`config.mk`:
```
export PLATFORM = ihp-sg13g2
export DESIGN_NAME = scrambler_x58
export DESIGN_NICKNAME = d
export VERILOG_FILES = /design/src/rtl/scr_pkg.sv /design/src/rtl/scr_lfsr_step.sv /design/src/rtl/scrambler_x58.sv
export SDC_FILE = /design/constraint.sdc
export NUM_CORES = 1
export LEC_CHECK = 0
export BUFFER_PORTS_ARGS = -buffer_cell sg13g2_buf_2
export CORE_AREA = 17 17 192 195
export DETAILED_ROUTE_END_ITERATION = 7
export DIE_AREA = 0 0 209 212
export GPL_TIMING_DRIVEN = 0
export PLACE_DENSITY_LB_ADDON = 0.15
export SYNTH_ARGS = -nofsm -noshare
export SYNTH_HDL_FRONTEND = slang
export SYNTH_HIERARCHICAL = 1
export SYNTH_SLANG_ARGS = --single-unit
```
`constraint.sdc`:
```
create_clock -name clk_i -period 2.25 [get_ports clk_i]
set_clock_uncertainty 0.05 [all_clocks]
set_input_delay 0.45 -clock clk_i [delete_from_list [all_inputs] [get_ports clk_i]]
set_output_delay 0.45 -clock clk_i [all_outputs]
set_load 0.005 [all_outputs]
```
`src/rtl/scr_pkg.sv`:
```
// Shared constants and types for the x^58 self-synchronous scrambler.
// Holds LFSR width, tap positions, mode enum and the reset header value.
package scr_pkg;

  localparam int SCR_STATE_W = 58;
  localparam int SCR_TAP_A   = 38;
  localparam int SCR_TAP_B   = 57;

  typedef enum logic {
    SCR_MODE_SCRAMBLE   = 1'b0,
    SCR_MODE_DESCRAMBLE = 1'b1
  } scr_mode_t;

  typedef logic [SCR_STATE_W-1:0] scr_state_t;

  localparam logic [1:0] SCR_HEAD_RST = 2'b10;

  // Feedback term of 1 + x^39 + x^58 taken from the current state.
  function automatic logic scr_tap(input scr_state_t s);
    return s[SCR_TAP_A] ^ s[SCR_TAP_B];
  endfunction

endpackage

```
`src/rtl/scr_lfsr_step.sv`:
```
// Combinational DATA_W-bit advance of the x^58 scrambler/descrambler.
// Ports: state/data in, out (processed payload) and state_next.
module scr_lfsr_step
  import scr_pkg::*;
#(
  parameter int DATA_W = 64,
  parameter int MODE   = 0
) (
  input  scr_state_t        state,
  input  logic [DATA_W-1:0] data,
  output logic [DATA_W-1:0] out,
  output scr_state_t        state_next
);

  localparam bit DESCR = (MODE == int'(SCR_MODE_DESCRAMBLE));

  // Unrolled serial evaluation, bit 0 first; later bits see the
  // feedback produced by earlier bits of the same word.
  always_comb begin
    scr_state_t s;
    logic       f;
    s   = state;
    f   = 1'b0;
    out = '0;
    for (int i = 0; i < DATA_W; i++) begin
      out[i] = data[i] ^ scr_tap(s);
      f      = DESCR ? data[i] : out[i];
      s      = {s[SCR_STATE_W-2:0], f};
    end
    state_next = s;
  end

endmodule

```
`src/rtl/scrambler_x58.sv`:
```
// 64b/66b-style x^58 scrambler with a one-entry valid/ready register.
// Ports: clk_i, rst_i (sync, active-high); data_i/head_i/data_vld_i,
// data_rdy_o upstream; data_o/head_o/data_vld_o, data_rdy_i downstream.
// Optional macro SCR_BYPASS_EN adds bypass_i (raw pass, state held).
module scrambler_x58
  import scr_pkg::*;
#(
  parameter int         DATA_W = 64,
  parameter int         MODE   = 0,
  parameter scr_state_t SEED   = 58'h3
) (
  input  logic              clk_i,
  input  logic              rst_i,
  input  logic [DATA_W-1:0] data_i,
  input  logic [1:0]        head_i,
  input  logic              data_vld_i,
  output logic              data_rdy_o,
  output logic [DATA_W-1:0] data_o,
  output logic [1:0]        head_o,
  output logic              data_vld_o,
  input  logic              data_rdy_i
`ifdef SCR_BYPASS_EN
  ,
  input  logic              bypass_i
`endif
);

  scr_state_t        state;
  scr_state_t        step_next;
  scr_state_t        state_d;
  logic [DATA_W-1:0] step_out;
  logic [DATA_W-1:0] word_d;
  logic              take;

  scr_lfsr_step #(
    .DATA_W (DATA_W),
    .MODE   (MODE)
  ) u_step (
    .state      (state),
    .data       (data_i),
    .out        (step_out),
    .state_next (step_next)
  );

  // Register may refill in the same cycle it drains.
  assign data_rdy_o = !data_vld_o || data_rdy_i;
  assign take       = data_vld_i && data_rdy_o;

  always_comb begin
    word_d  = step_out;
    state_d = step_next;
`ifdef SCR_BYPASS_EN
    if (bypass_i) begin
      word_d  = data_i;
      state_d = state;
    end
`endif
  end

  always_ff @(posedge clk_i) begin
    if (rst_i) begin
      state      <= SEED;
      data_o     <= '0;
      head_o     <= SCR_HEAD_RST;
      data_vld_o <= 1'b0;
    end else if (take) begin
      state      <= state_d;
      data_o     <= word_d;
      head_o     <= head_i;
      data_vld_o <= 1'b1;
    end else if (data_rdy_i) begin
      data_vld_o <= 1'b0;
    end
  end

endmodule

```
==> results of run 1 <==
==> cells in the mapped netlist (all sizes together) <==
library cell and number:
buf 100, nor2b 242, xnor2 128, tiehi 1, and2 1, nor2 3
or2 3, inv 1, dfrbpq 125, mux2 121, nand2b 1, a21oi 7
==> routing by layer <==
layer	part of all wire	wire length, um	up-vias	track usage
Metal1	-	-	2955	-
Metal2	0.50	15500	2353	0.218
Metal3	0.48	14800	47	0.165
Metal4	0.014	442	0	0
Metal5	0	0	-	0
==> how the worst max path moves through the flow <==
| stage | from | endpoint | slack, ns | cells past startpoint |
|---|---|---|---|---|
| final | data_vld_o$_SDFFE_PP0P_ | data_o[56]$_SDFFE_PP0P_ | 0.47 | 8 |
| after global routing | data_vld_o$_SDFFE_PP0P_ | data_o[56]$_SDFFE_PP0P_ | 0.37 | 8 |
| after CTS | data_vld_o$_SDFFE_PP0P_ | data_o[18]$_SDFFE_PP0P_ | 0.44 | 8 |
| after detailed placement | data_rdy_i | data_o[18]$_SDFFE_PP0P_ | 0.08 | 9 |
| after global placement | data_i[0] | state[24]$_SDFFE_PP0P_ | 0.61 | 7 |
| after floorplan | data_rdy_i | data_o[10]$_SDFFE_PP0P_ | 1.03 | 6 |
==> layout make-up <==
class	instances	area, um^2	area share
tie cells	125	907	0.0518
plain buffers	100	1060	0.0605
flip-flops and latches	125	6120	0.349
multi-input cells	506	6380	0.364
clock buffers	49	1500	0.0858
clock inverters	3	16.3	0.000932
inverters	1	5.44	0.000311
repair buffers	176	1520	0.0870
==> through the flow <==
stage               worst slack (ns)  hold slack [ns]  cell area [um^2]  total power [mW]
global placement               0.607            0.291             15700              6.61
global route                   0.373            0.239             17500              10.0
floorplan                       1.03            0.275             14500              5.85
detailed placement            0.0799            0.302             16000              6.66
finish                         0.473            0.242             17500              9.60
CTS                            0.437            0.223             17500              9.65
==> flip-flops by register name, indices dropped and copies added, names as in the netlist <==
| register | count |
|---|---|
| data_o | 64 |
| state | 58 |
| head_o | 2 |
| data_vld_o | 1 |
==> kinds of logic (layout without fill, tap and decap cells) <==
| group | Yosys count | in the layout |
|---|---|---|
| simple gates | 250 | 250 |
| xor+xnor | 128 | 128 |
| flops | 125 | 125 |
| mux | 121 | 121 |
| buf+inv | 101 | 329 |
| compound gates | 7 | 7 |
| other cells | 1 | 125 |
==> critical path: cells and delay by family (launching register included) <==
kind / cells / cell delay (ns)
DFF: 1 / 0.18
and+or+nand+nor: 2 / 0.19
muxes: 1 / 0.21
buffers and inverters: 5 / 1.02
==> where the power goes <==
| part | total (mW) | internal (mW) | switching (mW) |
|---|---|---|---|
| logic | 2.67 | 1.64 | 1.02 |
| clock network | 2.98 | 2.11 | 0.870 |
| registers | 3.95 | 3.70 | 0.250 |
==> summary.md, run 1 <==
| Metric | Value |
|---|---|
| Result of the run | complete, but fails checks |
| Failing checks | fanout limit |
| DP Cell Count | 1033 |
| Fill cell count | 1688 |
| Commonest non-fill, non-tap cell in the layout | nor2b_1 |
| Num Clock Sinks | 125 |
| H-Tree Depth | 5 |
| DRT antenna net count | 0 |
| Sequential fraction of the synthesis area | 0.451 |
| Post-synthesis mux area share | 0.162 |
| Num CTS Buffers | 49 |
| Most frequent cells in the layout | nor2b_1 (242), buf_2 (140), xnor2_1 (128) |
| Post-layout util | 0.577 |
| Slew @ Worst Pin | 0.545 ns |
| Largest family of logic cells by synthesized area | simple AND/OR/NAND/NOR gates |
| Period minus WS final | 1.78 ns |
| Placeable Area | 30400 um^2 |
| Pleak | 917 nW |
| CP Launch Type | flop |
| Top-area cell type share of the netlist area | 0.451 |
| Synth area leaders | dfrbpq_1 (45%), mux2_1 (16%), nor2b_1 (16%) |
| Grt ovf | 0 |
| Setup TNS | 0 ns |
| Post-DP HPWL | 25.2 mm |
| Layout Cells excl Fill | 1085 |
| Row Count | 46 |
| Chip width | 209 um |
| Clk slew on worst S/H paths | 0.02 ns |
| FF-to-FF End | data_o[56]$_SDFFE_PP0P_ |
| Pin count of the biggest net entering global routing | 17 |
| Tap Cells | 0 |
| Hold path start | data_vld_i |
| Die Height | 212 um |
| Slew Limit Fails | 0 |
| Global-route wire length before repair | 45.3 mm |
| Initial core utilization | 0.447 |
| Worst R2R Start | data_vld_o$_SDFFE_PP0P_ |
| CTS tree | built |
| Final wirelength | 30.8 mm |
| Critical Path AT | 1.97 ns |
| Number of remaining DRC errors | 0 |
| Hold Path Cell Cnt | 3 |
| Port Buffer Count | 136 |
| Synthesized area | 13600 um^2 |
| FMAX | 0.563 GHz |
| Final setup violation count | 0 |
| Worst Hold Class | input port to flop |
| Post-CTS Setup Repair Bufs | 0 |
| Routed len/inst | 28.4 um |
| Post-synthesis compound-gate area fraction | 0.00468 |
| Synth Warn # | 4 |
| CP Capture Type | flop |
| Worst path slowest cell | buf_1 |
| Reg2Reg Setup Slack | 0.47 ns |
| Post-Syn Instances | 733 |
| Total track usage | 0.0944 |
| IO Pins | 138 |
| Synth cell types | 16 |
| CTS resizes | 0 |
| Max cap viols | 0 |
| Full die area | 44300 um^2 |
| Clock Tree Root | buf_8 |
| Hold buffer count at cts | 0 |
| Number of global-route vias before repair | 6114 |
| Mean Syn Cell Area | 18.5 um^2 |
| Final Cycle Share | 0.790 |
| Final hold vios | 0 |
| Area growth syn-to-layout | 29.0% |
| Nets | 1154 |
| Clock latency on the worst-skew pair | 0.37 ns |
| Worst r2r path cells | 8 |
| Max-fanout violation count | 1 |
| Synthesis-stage register bit count | 125 |
| Kind of critical path | flop to flop |
| Max Buffers Root-to-Sink | 3 |
| Vias per cell | 4.94 |
| Placer congestion estimate | 0.538 |
| CP Max Fanout | 8 |
| Via count | 5355 |
| Simple-Gate Fraction of Synth Area | 0.167 |
| Share of cells above drive strength 1 | 0.188 |
| Post-synthesis xor/xnor area fraction | 0.137 |
| Number of antenna violations at the first check in global routing | 0 |
| Worst-path cell chain | nand2b_2 > and2_1 > buf_8 > buf_16 > buf_1 > buf_16 > buf_1 > mux2_1 |
| First-pass DRT Iterations | 4 |
| PD cells | 548 nW/um^2 |
| Crit path largest cell delay | 0.43 ns |
| Diode count | 0 |
| 1st-iter DRT viols | 166 |
| Synth area leader | dfrbpq_1 |
| Worst EP required | 2.44 ns |
| Rel. slew slack | 0.783 |
| RSZ-0062 raised after global routing | false |
| VDD IR max | 6.69 mV |
| Worst Hold Path EP | data_vld_o$_SDFFE_PP0P_ |
No activity file was read; power rests on OpenSTA's default activity.
==> run 2: changes to the inputs <==
--- a/config.mk
+++ b/config.mk
@@ -5,10 +5,11 @@
 export SDC_FILE = /design/constraint.sdc
 export NUM_CORES = 1
 export LEC_CHECK = 0
+export ABC_AREA = 1
 export BUFFER_PORTS_ARGS = -buffer_cell sg13g2_buf_2
-export CORE_AREA = 17 17 192 195
+export CORE_AREA = 17 17 199 202
 export DETAILED_ROUTE_END_ITERATION = 7
-export DIE_AREA = 0 0 209 212
+export DIE_AREA = 0 0 216 219
 export GPL_TIMING_DRIVEN = 0
 export PLACE_DENSITY_LB_ADDON = 0.15
 export SYNTH_ARGS = -nofsm -noshare
==> constraint.sdc (replaced) <==
create_clock -name clk_i -period 1.6 [get_ports clk_i]
set_clock_uncertainty 0.05 [all_clocks]
set_input_delay 0.32 -clock clk_i [delete_from_list [all_inputs] [get_ports clk_i]]
set_output_delay 0.32 -clock clk_i [all_outputs]
set_load 0.005 [all_outputs]
==> run 2 against run 1 <==
Effect of this change: the flow still finishes with violations (fanout limit); non-clock buffer count increased by 27; clock power grew 41%; combinational power shrank 5%; cell count increased by 28%; largest cell class unchanged.
==> summary.md, run 2 <==
| Metric | Value |
|---|---|
| Result of the run | complete, but fails checks |
| Failing checks | fanout limit |
| Slew @ Worst Pin | 0.328 ns |
| Synth area leader | dfrbpq_1 |
| Placer congestion estimate | 0.516 |
| Worst r2r path cells | 11 |
| Global-route wire length before repair | 51.1 mm |
| Top-area cell type share of the netlist area | 0.419 |
| Critical Path AT | 1.69 ns |
| Largest regs | data_o: 64 flops, state: 58 flops, head_o: 2 flops |
| Tap Cells | 0 |
| Synth area leaders | dfrbpq_1 (42%), xnor2_1 (12%), nand3_1 (8.4%) |
| Worst EP required | 1.80 ns |
| Chip width | 216 um |
| Synthesis-stage register bit count | 125 |
| CP Capture Type | flop |
| Pleak | 1010 nW |
| Row Count | 48 |
| Via count | 6712 |
| Pwr Total | 11.6 mW |
| Total track usage | 0.0986 |
| Reg2Reg Setup Slack | 0.11 ns |
| Diode count | 0 |
| Biggest register | data_o |
| Num CTS Buffers | 49 |
| PD cells | 620 nW/um^2 |
| Num Clock Sinks | 125 |
| Worst R2R Start | data_vld_o$_SDFFE_PP0P_ |
| Slew Limit Fails | 0 |
| Rel. slew slack | 0.869 |
| Worst Hold Class | input port to flop |
| Sequential fraction of the synthesis area | 0.419 |
| Mean Syn Cell Area | 14.3 um^2 |
| Final setup violation count | 0 |
| Synth Warn # | 4 |
| Final Instance Area | 18700 um^2 |
| Fill cell count | 1880 |
| Routed len/inst | 24.9 um |
| Most frequent cells in the layout | buf_2 (158), nand2_1 (140), nand3_1 (136) |
| Post-Syn Instances | 1020 |
| Setup crit end | data_o[33]$_SDFFE_PP0P_ |
| Commonest non-fill, non-tap cell in the layout | buf_2 |
| Full die area | 47300 um^2 |
| Hold path start | head_i[1] |
| List of most frequent post-synthesis cells | nand2_1 (140), nand3_1 (136), inv_1 (132), dfrbpq_1 (125), xnor2_1 (116) |
| Number of global-route vias before repair | 7236 |
| Metal2 wire length | 17.0 mm |
| DRT antenna net count | 0 |
| Grt ovf | 0 |
| Clock Tree Root | buf_8 |
| Sw Share | 0.232 |
| Initial core utilization | 0.444 |
| Area growth syn-to-layout | 28.0% |
| P_sw | 2.69 mW |
| Post-DP HPWL | 28.1 mm |
| First-pass DRT Iterations | 4 |
| Number of remaining DRC errors | 0 |
| Placement Cell Area | 17100 um^2 |
| Ys flop type | dfrbpq_1 |
| Final hold vios | 0 |
| Number of antenna violations at the first check in global routing | 0 |
| FF-to-FF End | data_o[33]$_SDFFE_PP0P_ |
| Synth cell types | 20 |
| Most common cell in the netlist | nand2_1 |
| Internal power | 8.91 mW |
| CTS tree | built |
| Sequential Power Share | 0.421 |
| Period minus WS final | 1.49 ns |
| Final wirelength | 34.5 mm |
| Port Buffer Count | 136 |
| Placeable Area | 32900 um^2 |
| IO Pins | 138 |
| Metal3 WL | 16.5 mm |
| RSZ-0062 raised after global routing | false |
| Worst Setup SP | data_vld_o$_SDFFE_PP0P_ |
| Max cap viols | 0 |
| Nets | 1455 |
| Comb pwr share | 0.218 |
| Max Buffers Root-to-Sink | 3 |
| Clk pwr share | 0.361 |
| Metal4 wire length | 984 um |
| H-Tree Depth | 5 |
| CP Launch Type | flop |
| CP Max Fanout | 8 |
| Post-CTS Setup Repair Bufs | 0 |
| 1st-iter DRT viols | 314 |
| Clock latency on the worst-skew pair | 0.37 ns |
| Max-fanout violation count | 1 |
| Clk slew on worst S/H paths | 0.02 ns |
| Max reg flops | 64 |
| Share of cells above drive strength 1 | 0.207 |
| FMAX | 0.673 GHz |
| Die Height | 219 um |
| Synthesized area | 14600 um^2 |
| Kind of critical path | flop to flop |
| Pin count of the biggest net entering global routing | 17 |
| Vias per cell | 4.84 |
| Final Cycle Share | 0.929 |
| VDD IR max | 24.9 mV |
[run 2: area by class of cell]
type	count	area, um^2	area share
Tie cell	125	907	0.0485
Buffer	113	1190	0.0637
Timing Repair Buffer	190	1660	0.0890
Clock buffer	49	1500	0.0804
Sequential cell	125	6120	0.327
Multi-Input combinational cell	648	6570	0.351
Clock inverter	3	16.3	0.000873
Inverter	133	726	0.0388
[run 2: cell families (layout without fill, tap and decap cells)]
family | Yosys count | after routing | share of synthesized area
AND/OR/NAND/NOR | 527 | 527 | 0.330
other | 1 | 125 | 0.000497
XOR/XNOR | 120 | 120 | 0.119
buffers and inverters | 246 | 488 | 0.131
flip-flops | 125 | 125 | 0.419
AO/OA/AOI/OAI | 1 | 1 | 0.000621
[run 2: worst min-delay path by stage]
stage                     cells after the start                 endpoint  slack (ns)
after floorplan                               2   head_o[1]$_SDFFE_PP1P_        0.24
after global placement                        2   head_o[1]$_SDFFE_PP1P_        0.26
after detailed placement                      2   head_o[1]$_SDFFE_PP1P_        0.27
after CTS                                     2  data_vld_o$_SDFFE_PP0P_       0.002
after global routing                          3   head_o[1]$_SDFFE_PP1P_        0.05
final                                         3   head_o[1]$_SDFFE_PP1P_        0.12
[run 2: critical path, cell delays in order, from the launching register on]
cell and delay (ns):
dfrbpq_1 0.19, nand2_2 0.06, buf_8 0.08, buf_4 0.11, nand2_2 0.05, buf_8 0.10
buf_16 0.08, buf_4 0.16, buf_16 0.11, buf_1 0.21, nand2b_2 0.08, nor2b_1 0.09
[run 2: stage by stage]
stage	std cells	util	hold WS [ns]	TNS (ns)	setup slack, ns
after floorplan	1144	-	0.242	0	0.511
after global placement	1280	0.509	0.259	0	0.121
after detailed placement	1333	0.520	0.268	-26.55	-0.581
after CTS	1385	0.567	0.00180	0	0.00520
after global routing	1386	0.568	0.0521	0	0.00288
final	1386	0.568	0.119	0	0.114
[run 2: power groups by stage]
stage / Sequential, mW / Clock, mW / Combinational, mW
CTS: 4.88 / 4.24 / 2.54
detailed placement: 4.91 / 0 / 2.52
finish: 4.88 / 4.19 / 2.53
floorplan: 4.86 / 0 / 1.73
global route: 4.91 / 4.41 / 2.82
global placement: 4.90 / 0 / 2.47
[run 2: repair_timing]
action / in CTS / in global routing
gates cloned: 0 / 0
endpoints found under the setup margin: 53 / 33
hold endpoints to repair: 0 / 1
gates resized for setup: 6 / 5
hold buffers: 0 / 1
[run 2: metal layers]
| metal | vias to the layer above | track usage | part of all wire |
|---|---|---|---|
| Metal1 | 3719 | - | - |
| Metal2 | 2888 | 0.231 | 0.49 |
| Metal3 | 105 | 0.170 | 0.48 |
| Metal4 | 0 | 0 | 0.029 |
| Metal5 | - | 0 | 0 |
